[src/rtl/trigger_generator.sv]
// Programmable TRG source for the trigger switch generator input.
// Emits single-tick TRG pulses on the sync grid, either periodic or LFSR-random, with an optional count limit.
module trigger_generator #(
  parameter int CNT_WIDTH = 32
) (
  input  logic                 clk,
  input  logic                 reset,
  input  logic                 sync,
  input  logic                 enable,
  input  logic                 mode,
  input  logic [CNT_WIDTH-1:0] period,
  input  logic [CNT_WIDTH-1:0] rate,
  input  logic [CNT_WIDTH-1:0] limit,
  output logic [4:0]           dst,
  output logic                 busy,
  output logic                 done,
  output logic [CNT_WIDTH-1:0] trg_count
);

  typedef enum logic [1:0] {
    ST_IDLE = 2'd0,
    ST_RUN  = 2'd1,
    ST_DONE = 2'd2
  } state_t;

  localparam logic [31:0]          LFSR_TAPS = 32'h8020_0003;
  localparam logic [31:0]          LFSR_SEED = 32'h0000_0001;
  localparam logic [CNT_WIDTH-1:0] CNT_ONE   = CNT_WIDTH'(1);
  localparam logic [CNT_WIDTH-1:0] CNT_TWO   = CNT_WIDTH'(2);
  localparam logic [CNT_WIDTH-1:0] CNT_MAX   = '1;

  state_t                 state_q;
  logic                   mode_q;
  logic [CNT_WIDTH-1:0]   period_q;
  logic [CNT_WIDTH-1:0]   limit_q;
  logic [CNT_WIDTH-1:0]   tick_cnt_q;
  logic [31:0]            lfsr_q;
  logic                   trg_q;
  logic                   busy_q;
  logic                   done_q;
  logic [CNT_WIDTH-1:0]   trg_count_q;

  logic [31:0]            lfsr_d;
  logic [CNT_WIDTH-1:0]   lfsr_cmp;
  logic [CNT_WIDTH-1:0]   period_clamped;
  logic [CNT_WIDTH-1:0]   trg_count_d;
  logic                   period_hit;
  logic                   rand_hit;
  logic                   fire;
  logic                   limit_hit;

  assign lfsr_d = lfsr_q[0] ? ((lfsr_q >> 1) ^ LFSR_TAPS) : (lfsr_q >> 1);

  // The LFSR is always 32 bits; the rate comparison sees only CNT_WIDTH of it.
  generate
    if (CNT_WIDTH <= 32) begin : g_cmp_narrow
      assign lfsr_cmp = lfsr_d[CNT_WIDTH-1:0];
    end else begin : g_cmp_wide
      assign lfsr_cmp = {{(CNT_WIDTH-32){1'b0}}, lfsr_d};
    end
  endgenerate

  assign period_clamped = (period < CNT_TWO) ? CNT_TWO : period;
  assign period_hit     = (tick_cnt_q == (period_q - CNT_ONE));
  // trg_q is the previous tick's TRG, which enforces the minimum spacing of 2.
  assign rand_hit       = (lfsr_cmp < rate) && !trg_q;
  assign fire           = mode_q ? rand_hit : period_hit;
  assign trg_count_d    = (trg_count_q == CNT_MAX) ? trg_count_q : (trg_count_q + CNT_ONE);
  assign limit_hit      = (limit_q != '0) && (trg_count_d == limit_q);

  always_ff @(posedge clk or negedge reset) begin
    if (!reset) begin
      state_q     <= ST_IDLE;
      mode_q      <= 1'b0;
      period_q    <= CNT_TWO;
      limit_q     <= '0;
      tick_cnt_q  <= '0;
      lfsr_q      <= LFSR_SEED;
      trg_q       <= 1'b0;
      busy_q      <= 1'b0;
      done_q      <= 1'b0;
      trg_count_q <= '0;
    end else if (sync) begin
      case (state_q)
        ST_IDLE: begin
          trg_q <= 1'b0;
          if (enable) begin
            state_q     <= ST_RUN;
            busy_q      <= 1'b1;
            mode_q      <= mode;
            period_q    <= period_clamped;
            limit_q     <= limit;
            tick_cnt_q  <= '0;
            lfsr_q      <= LFSR_SEED;
            trg_count_q <= '0;
          end
        end
        ST_RUN: begin
          if (!enable) begin
            state_q <= ST_IDLE;
            busy_q  <= 1'b0;
            trg_q   <= 1'b0;
          end else begin
            tick_cnt_q <= period_hit ? '0 : (tick_cnt_q + CNT_ONE);
            if (mode_q) begin
              lfsr_q <= lfsr_d;
            end
            trg_q <= fire;
            if (fire) begin
              trg_count_q <= trg_count_d;
              if (limit_hit) begin
                state_q <= ST_DONE;
                busy_q  <= 1'b0;
                done_q  <= 1'b1;
              end
            end
          end
        end
        ST_DONE: begin
          trg_q <= 1'b0;
          if (!enable) begin
            state_q <= ST_IDLE;
            done_q  <= 1'b0;
          end
        end
        default: begin
          state_q <= ST_IDLE;
          trg_q   <= 1'b0;
          busy_q  <= 1'b0;
          done_q  <= 1'b0;
        end
      endcase
    end
  end

  assign dst       = {3'b000, trg_q, 1'b0};
  assign busy      = busy_q;
  assign done      = done_q;
  assign trg_count = trg_count_q;

endmodule

[config.mk]
export PLATFORM = asap7
export DESIGN_NAME = trigger_generator
export DESIGN_NICKNAME = d
export VERILOG_FILES = /design/src/rtl/trigger_generator.sv
export SDC_FILE = /design/constraint.sdc
export NUM_CORES = 1
export LEC_CHECK = 0
export ABC_AREA = 1
export BUFFER_PORTS_ARGS = -buffer_cell BUFx2_ASAP7_75t_R
export CAP_MARGIN = 10
export CORE_MARGIN = 1.2
export CORE_UTILIZATION = 60
export CORNER = BC
export CTS_CLUSTER_DIAMETER = 8
export DETAILED_ROUTE_END_ITERATION = 16
export PLACE_DENSITY = 0.89
export SYNTH_ARGS = -nofsm -noshare
export SYNTH_HDL_FRONTEND = slang
export SYNTH_SLANG_ARGS = --single-unit
[constraint.sdc]
# times in ps, capacitances in fF
create_clock -name clk -period 580 [get_ports clk]
set_input_delay 116 -clock clk [delete_from_list [all_inputs] [get_ports clk]]
set_output_delay 116 -clock clk [all_outputs]
set_load 1 [all_outputs]
==> results.md, run 1 <==
* Status: finished, final reports clean
* Slew @ Worst Pin at 234 ps
* Number of global-route vias before repair at ~12000
* Leakage at 105 nW
* FMAX at 2230 MHz
* Final wirelength at 3680 microns
* Final slew viol count at 0
* Setup tns final at 0 ps
* Row count at 63
* YS warnings at 1
* Deepest clock path buffer count at 2
* Part of the power in the clock network at 20.5%
* Core Box Area at 292 sq um
* Synth top area cells: DFFASRHQNx1, NOR2x1, NAND2x1
* Distinct cell type count after synthesis at 40
* Relative slew slack at 26.9%
* H-tree levels at 4
* Synth top area share at 35.3%
* DR WL/cell at between 2 and 2.5 microns
* Num CTS Buffers at 17
* Setup slack after layout at 132 ps
* NetSw at 0.776 mW
* Area growth, synth to finish at 12.8%
* Port Buffers at 135
* Design Power at 1.83 mW
* Area leader, netlist: DFFASRHQNx1
* RSZ-0062 raised after global routing: no
* Die Width at 19.6 microns
* Final worst-path cycle share at between 70 and 80%
* GRT overflow at 0
* Ys async rst share at 100%
* Seq cells post-synth at 166
* Share of layout cells above drive strength 1 at 20.9%
* CTS resizes at 0
* TritonRoute pass-1 iters at 4
* Post-CTS Setup Repair Bufs at 0
* Critical path data arrival time at 493 ps
* Worst VDD drop at ~0.0038 V
* Worst Setup Slack post-DPL at 144 ps
* Root buffer cell: BUFx4
* Syn_area_per_cell at 0.126 sq um
* Detail Route Antenna Nets at 0
* CTS tree: built
* Cell Area, Synth at 178 sq um
* Initial core utilization at 61.0%
* Fin nets at 1801
* Vias/cell at 7.01
* Critical path peak fanout at 16
* Die height at 19.6 microns
* Die ar. at 385 sq um
* Tmin final at 448 ps
* Sequential share of the synthesized area at 35.3%
* Critical Path RT at between 600 and 700 ps
* Max Cap Viol at 0
* Endpoints failing setup at 0
* Synth top cells by count: INVx1, NOR2x1, NAND2x1
* Power Dens Cells at 9090 mW/mm^2
* Hold Path Class: reg -> reg
* Clock latency on the worst-skew pair at ~66 ps
* Global-route wire length before repair at 5900 microns
* Antenna Cells at 0
* Detail Placement HPWL at ~2900 microns
* DRT iter0 DRCs at approximately 320
* Final Hold Viols at 0
* Sequential share of power at a little under a third
* Final GP Congestion at 0.591
* Crit end category: flip-flop
* Cells after Synth at between 1000 and 1500
* Worst-path clk slew at 13 ps
* Synth Flop Type: DFFASRHQNx1
* Setup CP Type: reg -> reg
* Crit path launch type: flip-flop
* Comb power frac at between 40% and 50%
* Cts hold-fix bufs at 0
* Total global-route track usage at 11.7%
* Total internal power at 1.05 mW
* IO Pins at between 100 and 150
* Dominant cell by count in the synthesized netlist: INVx1
* Post-route DRC at 0
* Via count at ~13000
* Net Sw Frac at 42.4%
* Skew final at 6.87 ps
* Clock sinks at between 150 and 200
* Largest net degree at the start of global routing at slightly above 60
-- flip-flops by register name (all words and copies together) (netlist names) --
name / flops
mode_q: 1
limit_q: 32
busy: 1
trg_q: 1
state_q: 2
trg_count: 32
tick_cnt_q: 32
lfsr_q: 32
period_q: 32
done: 1
-- cell usage in the layout (no fill, tap or decap), types with 7 or more instances in the layout --
| cell | count |
|---|---|
| NAND2x2 | 10 |
| NOR3x1 | 11 |
| AND3x1 | 89 |
| AO21x2 | 25 |
| NAND3x1 | 21 |
| BUFx10 | 16 |
| BUFx2 | 135 |
| AO32x1 | 19 |
| TIEHIx1 | 166 |
| NOR2x1 | 220 |
| XOR2x2 | 75 |
| OR2x2 | 13 |
| AND2x2 | 24 |
| OR4x1 | 13 |
| NOR2x2 | 7 |
| NAND2x1 | 174 |
| XNOR2x2 | 13 |
| INVx1 | 223 |
| AO21x1 | 122 |
| AOI21x1 | 43 |
| OA21x2 | 7 |
| BUFx3 | 7 |
| DFFASRHQNx1 | 166 |
| OAI21x1 | 52 |
-- per-stage QoR --
stage	cells	cell area (sq um)	util, %	hold slack (ps)
after floorplan	1587	186	-	38.0
after global placement	1806	196	67.0	40.1
after detailed placement	1807	196	67.1	40.6
after CTS	1837	201	68.8	40.8
after global routing	1837	201	68.8	42.2
final	1837	201	68.8	40.6
-- final cells by class --
cell class | instances | area, sq um
Tie cell | 170 | 7.44
Multi-Input combinational cell | 977 | 101
Clock buffer | 21 | 3.97
Sequential cell | 166 | 62.9
Fill cell | 1471 | 91.0
Timing Repair Buffer | 143 | 10.8
Inverter | 225 | 9.87
Clock inverter | 9 | 1.04
Tap cell | 126 | 3.67
-- metal layers --
layer	vias up	part of all wire, %	routed length, microns	track usage, %
M7	-	0	0	0
M6	0	0	0	0
M5	0	2.3	85	2.03
M4	84	13	483	2.73
M3	972	49	1820	24.0
M2	6925	35	1290	28.3
M1	4904	-	-	-
-- power by group through the flow --
stage	clock [mW]	sequential [mW]	combinational, mW
floorplan	0	0.566	0.793
global placement	0	0.583	0.850
detailed placement	0	0.586	0.865
CTS	0.375	0.579	0.871
global route	0.388	0.586	0.912
finish	0.374	0.580	0.874
-- logic make-up (layout without fill, tap and decap cells) --
kind of cell	after synthesis	in the layout	share of synthesized area [%]
AOI/OAI and AO/OA	287	287	16.9
xor gates and xnor gates	89	89	8.02
adders and majority gates	5	5	0.368
buffers and inverters	274	398	7.77
DFF	166	166	35.3
other	2	170	0.0491
and+or+nand+nor	596	596	31.6
-- path summary, 6_finish.rpt --
| check | from | end | slack, ps | cells after the start |
|---|---|---|---|---|
| max | trg_count[0] | state_q[0] | 132 | 17 |
| max in group asynchronous | reset | period_q[15] | 389 | 3 |
| min | done | done | 41 | 1 |
| min reg2reg | done | done | 41 | 1 |
| min in group asynchronous | reset | trg_count[21] | 61 | 1 |
| max reg2reg | trg_count[0] | state_q[0] | 132 | 17 |
-- critical path, cell delays in order (launching register included) --
cell and delay (ps):
DFFASRHQNx1 45, NOR2x1 21, NAND2x1 30, NOR2x1 20
NAND2x1 49, NOR2x2 56, INVx2 47, NAND2x1 18
XOR2x2 25, NAND2x1 9, NOR2x1 10, NAND3x1 15
NOR2x1 14, NAND2x1 16, AOI21x1 12, INVx1 16
OAI21x1 9, NAND2x1 10
Note: power is estimated with default switching activity, not from simulation.
==> run 2: changes to the inputs <==
- ABC_AREA: 1 -> 0
- PLACE_DENSITY: 0.89 -> 0.9
- clock period: 580 -> 420 ps (I/O delays scaled with it)
==> run 2 against run 1 <==
- combinational power decreased by 32%
- flip-flop and latch count unchanged
- largest power group is now registers
- largest cell class unchanged
- highest routed layer unchanged
- synthesized area decreased by 3.7%
- clock skew decreased by 0.56 ps
- die area decreased by 3.2%
- total power decreased by 0.76%
==> results.md, run 2 <==
* Status: finished, final reports clean (unchanged)
* Final Hold Viols at 0 (unchanged)
* Synth Flop Type: DFFASRHQNx1 (unchanged)
* Synth top area cells: DFFASRHQNx1, XNOR2x2, AO21x1 (was DFFASRHQNx1, NOR2x1, NAND2x1)
* Placed instance count at 1596 (was 1807)
* Skew final at 6.31 ps (was 6.87 ps)
* Syn_area_per_cell at 0.140 sq um (was 0.126 sq um)
* Seq cells post-synth at 166 (unchanged)
* Wire length on M2 at 1170 microns (was 1290 microns)
* FMAX at 2600 MHz (was 2230 MHz)
* WL M3 at 2150 microns (was 1820 microns)
* CTS tree: built (unchanged)
* GRT overflow at 0 (unchanged)
* TritonRoute pass-1 iters at 4 (unchanged)
* Critical Path RT at 470 ps (was 625 ps)
* Worst VDD drop at 0.00378 V (about the same)
* Deepest clock path buffer count at 2 (unchanged)
* Global-route wire length before repair at 6210 microns (was 5900 microns)
* Die ar. at 373 sq um (was 385 sq um)
* Antenna Cells at 0 (unchanged)
* Setup CP Type: reg -> reg (unchanged)
* Reg-to-reg slack, setup at 35 ps (was 132 ps)
* Initial core utilization at 60.8% (was 61.0%)
* Adder-cell share of the synthesized area at 0.688% (was 0.368%)
* Fillers at 1310 (was 1471)
* Core Box Area at 282 sq um (was 292 sq um)
* RSZ-0062 raised after global routing: no (unchanged)
* IO Pins at 140 (unchanged)
* Worst Setup Slack post-DPL at 46.5 ps (was 144 ps)
* Post-CTS Setup Repair Bufs at 0 (unchanged)
* Detail Route Antenna Nets at 0 (unchanged)
* Detail Placement HPWL at 3030 microns (was 2870 microns)
* Xor-xnor portion of the synthesized cell area at 9.07% (was 8.02%)
* Largest net degree at the start of global routing at 73 (was 62)
* Reg2Reg Capture Point: state_q[1] (was state_q[0])
* Num CTS Buffers at 17 (unchanged)
* Crit path launch type: flip-flop (unchanged)
* Number of global-route vias before repair at 12400 (was 11900)
* M4 Wirelength at 511 microns (was 483 microns)
* YS warnings at 1 (unchanged)
* Max incr delay on CP at 55 ps (was 56 ps)
* Share of layout cells above drive strength 1 at 31.1% (was 20.9%)
* Final worst-path cycle share at 91.7% (was 77.2%)
* Slew @ Worst Pin at 167 ps (was 234 ps)
* Top cell family by delay on the critical path: simple AND/OR/NAND/NOR gates (unchanged)
* Root buffer cell: BUFx4 (unchanged)
* Final slew viol count at 0 (unchanged)
* Cts hold-fix bufs at 0 (unchanged)
* Via count at 13400 (was 12900)
* Row count at 62 (was 63)
* Setup tns final at 0 ps (unchanged)
* H-tree levels at 4 (unchanged)
* Port Buffers at 135 (unchanged)
* Die height at 19.3 microns (was 19.6 microns)
* Max Cap Viol at 0 (unchanged)
* Leakage at 104 nW (was 105 nW)
* Simple-Gate Fraction of Synth Area at 24.9% (was 31.6%)
* Cells after Synth at 1226 (was 1419)
* Tmin final at 385 ps (was 448 ps)
* Critical path data arrival time at 435 ps (was 493 ps)
* Power Dens Cells at 9340 mW/mm^2 (was 9090 mW/mm^2)
* Cell Area, Synth at 172 sq um (was 178 sq um)
* Worst-path clk slew at 16 ps (was 13 ps)
* Clock sinks at 166 (unchanged)
* Final wirelength at 4020 microns (was 3680 microns)
* Ys async rst share at 100% (unchanged)
* Sequential share of the synthesized area at 36.7% (was 35.3%)
* Total global-route track usage at 13.0% (was 11.7%)
* DR WL/cell at 2.47 microns (was 2.01 microns)
* Area growth, synth to finish at 13.2% (was 12.8%)
* Fin nets at 1592 (was 1801)
* Commonest cells after routing, fill and taps aside: DFFASRHQNx1, TIEHIx1, BUFx2 (was INVx1, NOR2x1, NAND2x1)
* Hold Path Class: in -> async (was reg -> reg)
* Dominant cell by count in the synthesized netlist: DFFASRHQNx1 (was INVx1)
* DRT iter0 DRCs at 398 (was 324)
* Complex-gate fraction of the synthesized area at 22.4% (was 16.9%)
* CTS resizes at 0 (unchanged)
* Endpoints failing setup at 0 (unchanged)
* Synth top cells by count: DFFASRHQNx1, AO21x1, INVx1 (was INVx1, NOR2x1, NAND2x1)
* Final GP Congestion at 0.589 (was 0.591)
* Crit-path cells: OR4x1 -> OR5x1 -> NOR2x2 -> NAND2x1 -> OA211x2 -> OR5x1 -> OR5x1 -> AOI211x1 -> AO32x1 (was NOR2x1 -> NAND2x1 -> NOR2x1 -> NAND2x1 -> NOR2x2 -> INVx2 -> NAND2x1 -> XOR2x2 -> NAND2x1 -> NOR2x1 -> NAND3x1 -> NOR2x1 -> NAND2x1 -> AOI21x1 -> INVx1 -> OAI21x1 -> NAND2x1)
* RR Startpoint: trg_count[26] (was trg_count[0])
* Most frequent CP cell: OR5x1 (was NAND2x1)
* R2R depth at 9 (was 17)
* CP max stage cell: DFFASRHQNx1 (was NOR2x2)
* Combinational family with the most area after synthesis: simple AND/OR/NAND/NOR gates (unchanged)
* Clock latency on the worst-skew pair at 67 ps (was 66 ps)
* Critical path peak fanout at 10 (was 16)
* Relative slew slack at 47.8% (was 26.9%)
* Buf+Inv Stages, Crit Path at 0 (was 2)
* Vias/cell at 8.25 (was 7.01)
* Area leader, netlist: DFFASRHQNx1 (unchanged)
* Post-route DRC at 0 (unchanged)
* Non-filler instance count after layout at 1628 (was 1837)
* Synth top area share at 36.7% (was 35.3%)
* Crit end category: flip-flop (unchanged)
* Die Width at 19.3 microns (was 19.6 microns)
* Distinct cell type count after synthesis at 46 (was 40)
* Setup slack after layout at 34.8 ps (was 132 ps)
[run 2: power by group]
part	total [mW]	internal [mW]	switching [mW]	leakage, nW
combinational	0.597	0.331	0.266	81.1
clock	0.544	0.283	0.260	4.71
sequential	0.674	0.538	0.136	17.7
total	1.81	1.15	0.662	104
[run 2: cell type report]
cell class / count / area [sq um] / area share, %
well taps: 124 / 3.62 / 1.86
clock buffers: 20 / 3.91 / 2.01
flip-flops and latches: 166 / 62.9 / 32.4
inverters: 98 / 4.29 / 2.21
multi-input cells: 881 / 98.0 / 50.5
clock inverters: 12 / 2.10 / 1.08
tie cells: 170 / 7.44 / 3.83
repair buffers: 157 / 12.0 / 6.15
[run 2: cells by family after synthesis]
| group | Yosys count |
|---|---|
| buffers and inverters | 177 |
| other | 2 |
| AND/OR/NAND/NOR | 449 |
| AO/OA/AOI/OAI | 326 |
| XOR/XNOR | 97 |
| flip-flops | 166 |
| adder cells (fa/ha/maj) | 9 |
[run 2: stage by stage]
step	hold slack (ps)	total power [mW]	instance area (sq um)	utilization, %
after CTS	24.2	1.81	194	68.9
after detailed placement	40.9	1.27	188	66.7
final	26.4	1.81	194	68.9
after floorplan	38.0	1.17	179	-
after global placement	39.1	1.26	188	66.7
after global routing	25.3	1.86	194	68.9
[run 2: per-layer routing]
| metal | vias up | share of wire (%) | global-route usage, % |
|---|---|---|---|
| M3 | 1172 | 53 | 28.9 |
| M2 | 7296 | 29 | 27.2 |
| M7 | - | 0 | 0 |
| M4 | 179 | 13 | 2.90 |
| M1 | 4781 | - | - |
| M5 | 0 | 4.9 | 4.42 |
| M6 | 0 | 0 | 0 |
[run 2: worst max path at each step]
stage                       start            end  slack (ps)  depth (start not counted)
floorplan           trg_count[17]     state_q[1]          78                         10
global placement         rate[22]  trg_count[21]          51                         11
finish              trg_count[26]     state_q[1]          35                          9
CTS                   period_q[1]  trg_count[13]          37                         10
global route        trg_count[26]     state_q[1]          26                          9
detailed placement  trg_count[26]     state_q[1]          47                          9
[run 2: worst register-to-register path, stage delays in order (launching register included)]
cell	delay (ps)
DFFASRHQNx1	55
OR4x1	42
OR5x1	55
NOR2x2	24
NAND2x1	35
OA211x2	46
OR5x1	29
OR5x1	37
AOI211x1	26
AO32x1	23
==> run 3: changes to the inputs <==
- REMOVE_ABC_BUFFERS: default -> 1
==> run 3 against run 2 <==
- final cell count unchanged
- first-iteration DRC count is 5.3% higher
- worst setup slack got worse by 4.7 ps
- design area is 0.53% lower
- largest cell class unchanged
==> results.md, run 3 (synthesis results as in run 2) <==
* Die height at 19.3 microns (unchanged)
* CTS tree: built (unchanged)
* GRT overflow at 0 (unchanged)
* Final wirelength at 3800 microns (was 4020 microns)
* Area growth, synth to finish at 12.6% (was 13.2%)
* Row count at 62 (unchanged)
* Crit end category: flip-flop (unchanged)
* Slew @ Worst Pin at 163 ps (was 167 ps)
* DRT iter0 DRCs at 419 (was 398)
* Max Cap Viol at 0 (unchanged)
* FMAX at 2560 MHz (was 2600 MHz)
* Reg area at 62.9 sq um (unchanged)
* H-tree levels at 4 (unchanged)
* Root buffer cell: BUFx4 (unchanged)
* Worst VDD drop at 0.00370 V (was 0.00378 V)
* Via count at 13100 (was 13400)
* Critical path data arrival time at 439 ps (was 435 ps)
* Setup tns final at 0 ps (unchanged)
* Final slew viol count at 0 (unchanged)
* Global-route wire length before repair at 5970 microns (was 6210 microns)
* CP max stage cell: DFFASRHQNx1 (unchanged)
* Crit path launch type: flip-flop (unchanged)
* Post-CTS Setup Repair Bufs at 0 (unchanged)
* Commonest cells after routing, fill and taps aside: DFFASRHQNx1, TIEHIx1, BUFx2 (unchanged)
* Total global-route track usage at 12.3% (was 13.0%)
* Num CTS Buffers at 17 (unchanged)
* Detail Placement HPWL at 2860 microns (was 3030 microns)
* Antenna Cells at 0 (unchanged)
* Vias/cell at 8.05 (was 8.25)
* Power Dens Cells at 9120 mW/mm^2 (was 9340 mW/mm^2)
* Number of global-route vias before repair at 12100 (was 12400)
* Initial core utilization at 60.8% (unchanged)
* Final Hold Viols at 0 (unchanged)
* Most frequent CP cell: AND5x1 (was OR5x1)
* CTS resizes at 0 (unchanged)
* Worst-path clk slew at 14 ps (was 16 ps)
* Final GP Congestion at 0.576 (was 0.589)
* RSZ-0062 raised after global routing: no (unchanged)
* Core Box Area at 282 sq um (unchanged)
* Fin nets at 1593 (was 1592)
* Deepest clock path buffer count at 2 (unchanged)
* Endpoints failing setup at 0 (unchanged)
* TritonRoute pass-1 iters at 4 (unchanged)
* Die ar. at 373 sq um (unchanged)
* Largest net degree at the start of global routing at 69 (was 73)
* IO Pins at 140 (unchanged)
* Placed instance count at 1597 (was 1596)
* Setup CP Type: reg -> reg (unchanged)
* Share of layout cells above drive strength 1 at 31.1% (unchanged)
* Die Width at 19.3 microns (unchanged)
* Cts hold-fix bufs at 0 (unchanged)
* Clock latency on the worst-skew pair at 65 ps (was 67 ps)
* Fillers at 1380 (was 1310)
* Post-route DRC at 0 (unchanged)
* Tmin final at 390 ps (was 385 ps)
* Hold Path Class: in -> async (unchanged)
* Non-filler instance count after layout at 1628 (unchanged)
* Area occupied by multi-input gates at 98.0 sq um (unchanged)
* Detail Route Antenna Nets at 0 (unchanged)
* Critical path peak fanout at 33 (was 10)
* Leakage at 103 nW (was 104 nW)
* Critical Path RT at 469 ps (was 470 ps)
* Status: finished, final reports clean (unchanged)
* DR WL/cell at 2.33 microns (was 2.47 microns)
* Crit-path cells: AND5x1 -> AND4x1 -> AND5x1 -> XNOR2x2 -> AO211x2 -> NOR3x1 -> AO31x2 -> OAI21x1 -> BUFx6f -> AO32x1 (was OR4x1 -> OR5x1 -> NOR2x2 -> NAND2x1 -> OA211x2 -> OR5x1 -> OR5x1 -> AOI211x1 -> AO32x1)
* Skew final at 5.25 ps (was 6.31 ps)
* Clock sinks at 166 (unchanged)
* Final worst-path cycle share at 92.8% (was 91.7%)
* Max incr delay on CP at 59 ps (was 55 ps)
* Relative slew slack at 49.0% (was 47.8%)
* Port Buffers at 135 (unchanged)
==> run 3: cell types whose count changed in the layout (fill, tap and decap cells not counted), sizes merged <==
| cell | before | now |
|---|---|---|
| BUF | 177 | 179 |
| CKINVDC | 4 | 1 |
| INV | 106 | 107 |
==> run 3: metrics by stage <==
stage / util [%] / power (mW) / area [sq um] / hold WS, ps / setup WS, ps
2_1_floorplan: - / 1.15 / 173 / 38.0 / 12.7
3_3_place_gp: 66.8 / 1.25 / 188 / 39.3 / 46.0
3_5_place_dp: 66.8 / 1.26 / 188 / 40.5 / 40.4
4_1_cts: 68.5 / 1.75 / 193 / 26.5 / 36.4
5_1_grt: 68.5 / 1.81 / 193 / 23.1 / 25.6
6_report: 68.5 / 1.76 / 193 / 23.5 / 30.1
==> run 3: path summary, 6_finish.rpt <==
check | slack (ps) | depth (start not counted) | startpoint | end
min in group clk | 30 | 2 | period[0] | period_q[0]
hold reg to reg | 41 | 1 | lfsr_q[22] | lfsr_q[22]
hold / removal | 24 | 1 | reset | lfsr_q[15]
max in group asynchronous | 297 | 2 | reset | period_q[1]
setup / recovery | 30 | 10 | period_q[1] | trg_count[8]
setup reg to reg | 30 | 10 | period_q[1] | trg_count[8]
==> run 3: final cells by class <==
type,instances,share of cell area (%)
well taps,124,1.87
repair buffers,158,6.23
clock buffers,21,1.95
clock inverters,10,0.581
inverters,98,2.22
multi-input cells,881,50.7
flip-flops and latches,166,32.6
tie cells,170,3.85
==> run 3: report_power, final <==
| part | leakage (nW) | switching [mW] | internal (mW) | total (mW) |
|---|---|---|---|---|
| logic | 81.3 | 0.262 | 0.328 | 0.590 |
| registers | 17.7 | 0.133 | 0.538 | 0.671 |
| clock network | 4.18 | 0.242 | 0.260 | 0.502 |
| total | 103 | 0.636 | 1.13 | 1.76 |
==> run 3: worst max-delay path: cells and delay by family, from the launching register on <==
family	cells	cell delay [ps]
flops	1	59
buf+inv	1	22
compound gates	4	110
xor+xnor	1	26
simple gates	4	143
==> run 3: per-layer routing <==
layer | track usage [%] | vias up | routed length [microns]
M7 | 0 | - | 0
M6 | 0 | 0 | 0
M5 | 3.59 | 0 | 152
M4 | 2.54 | 111 | 466
M3 | 26.6 | 1074 | 1970
M2 | 27.3 | 7133 | 1210
M1 | - | 4782 | -
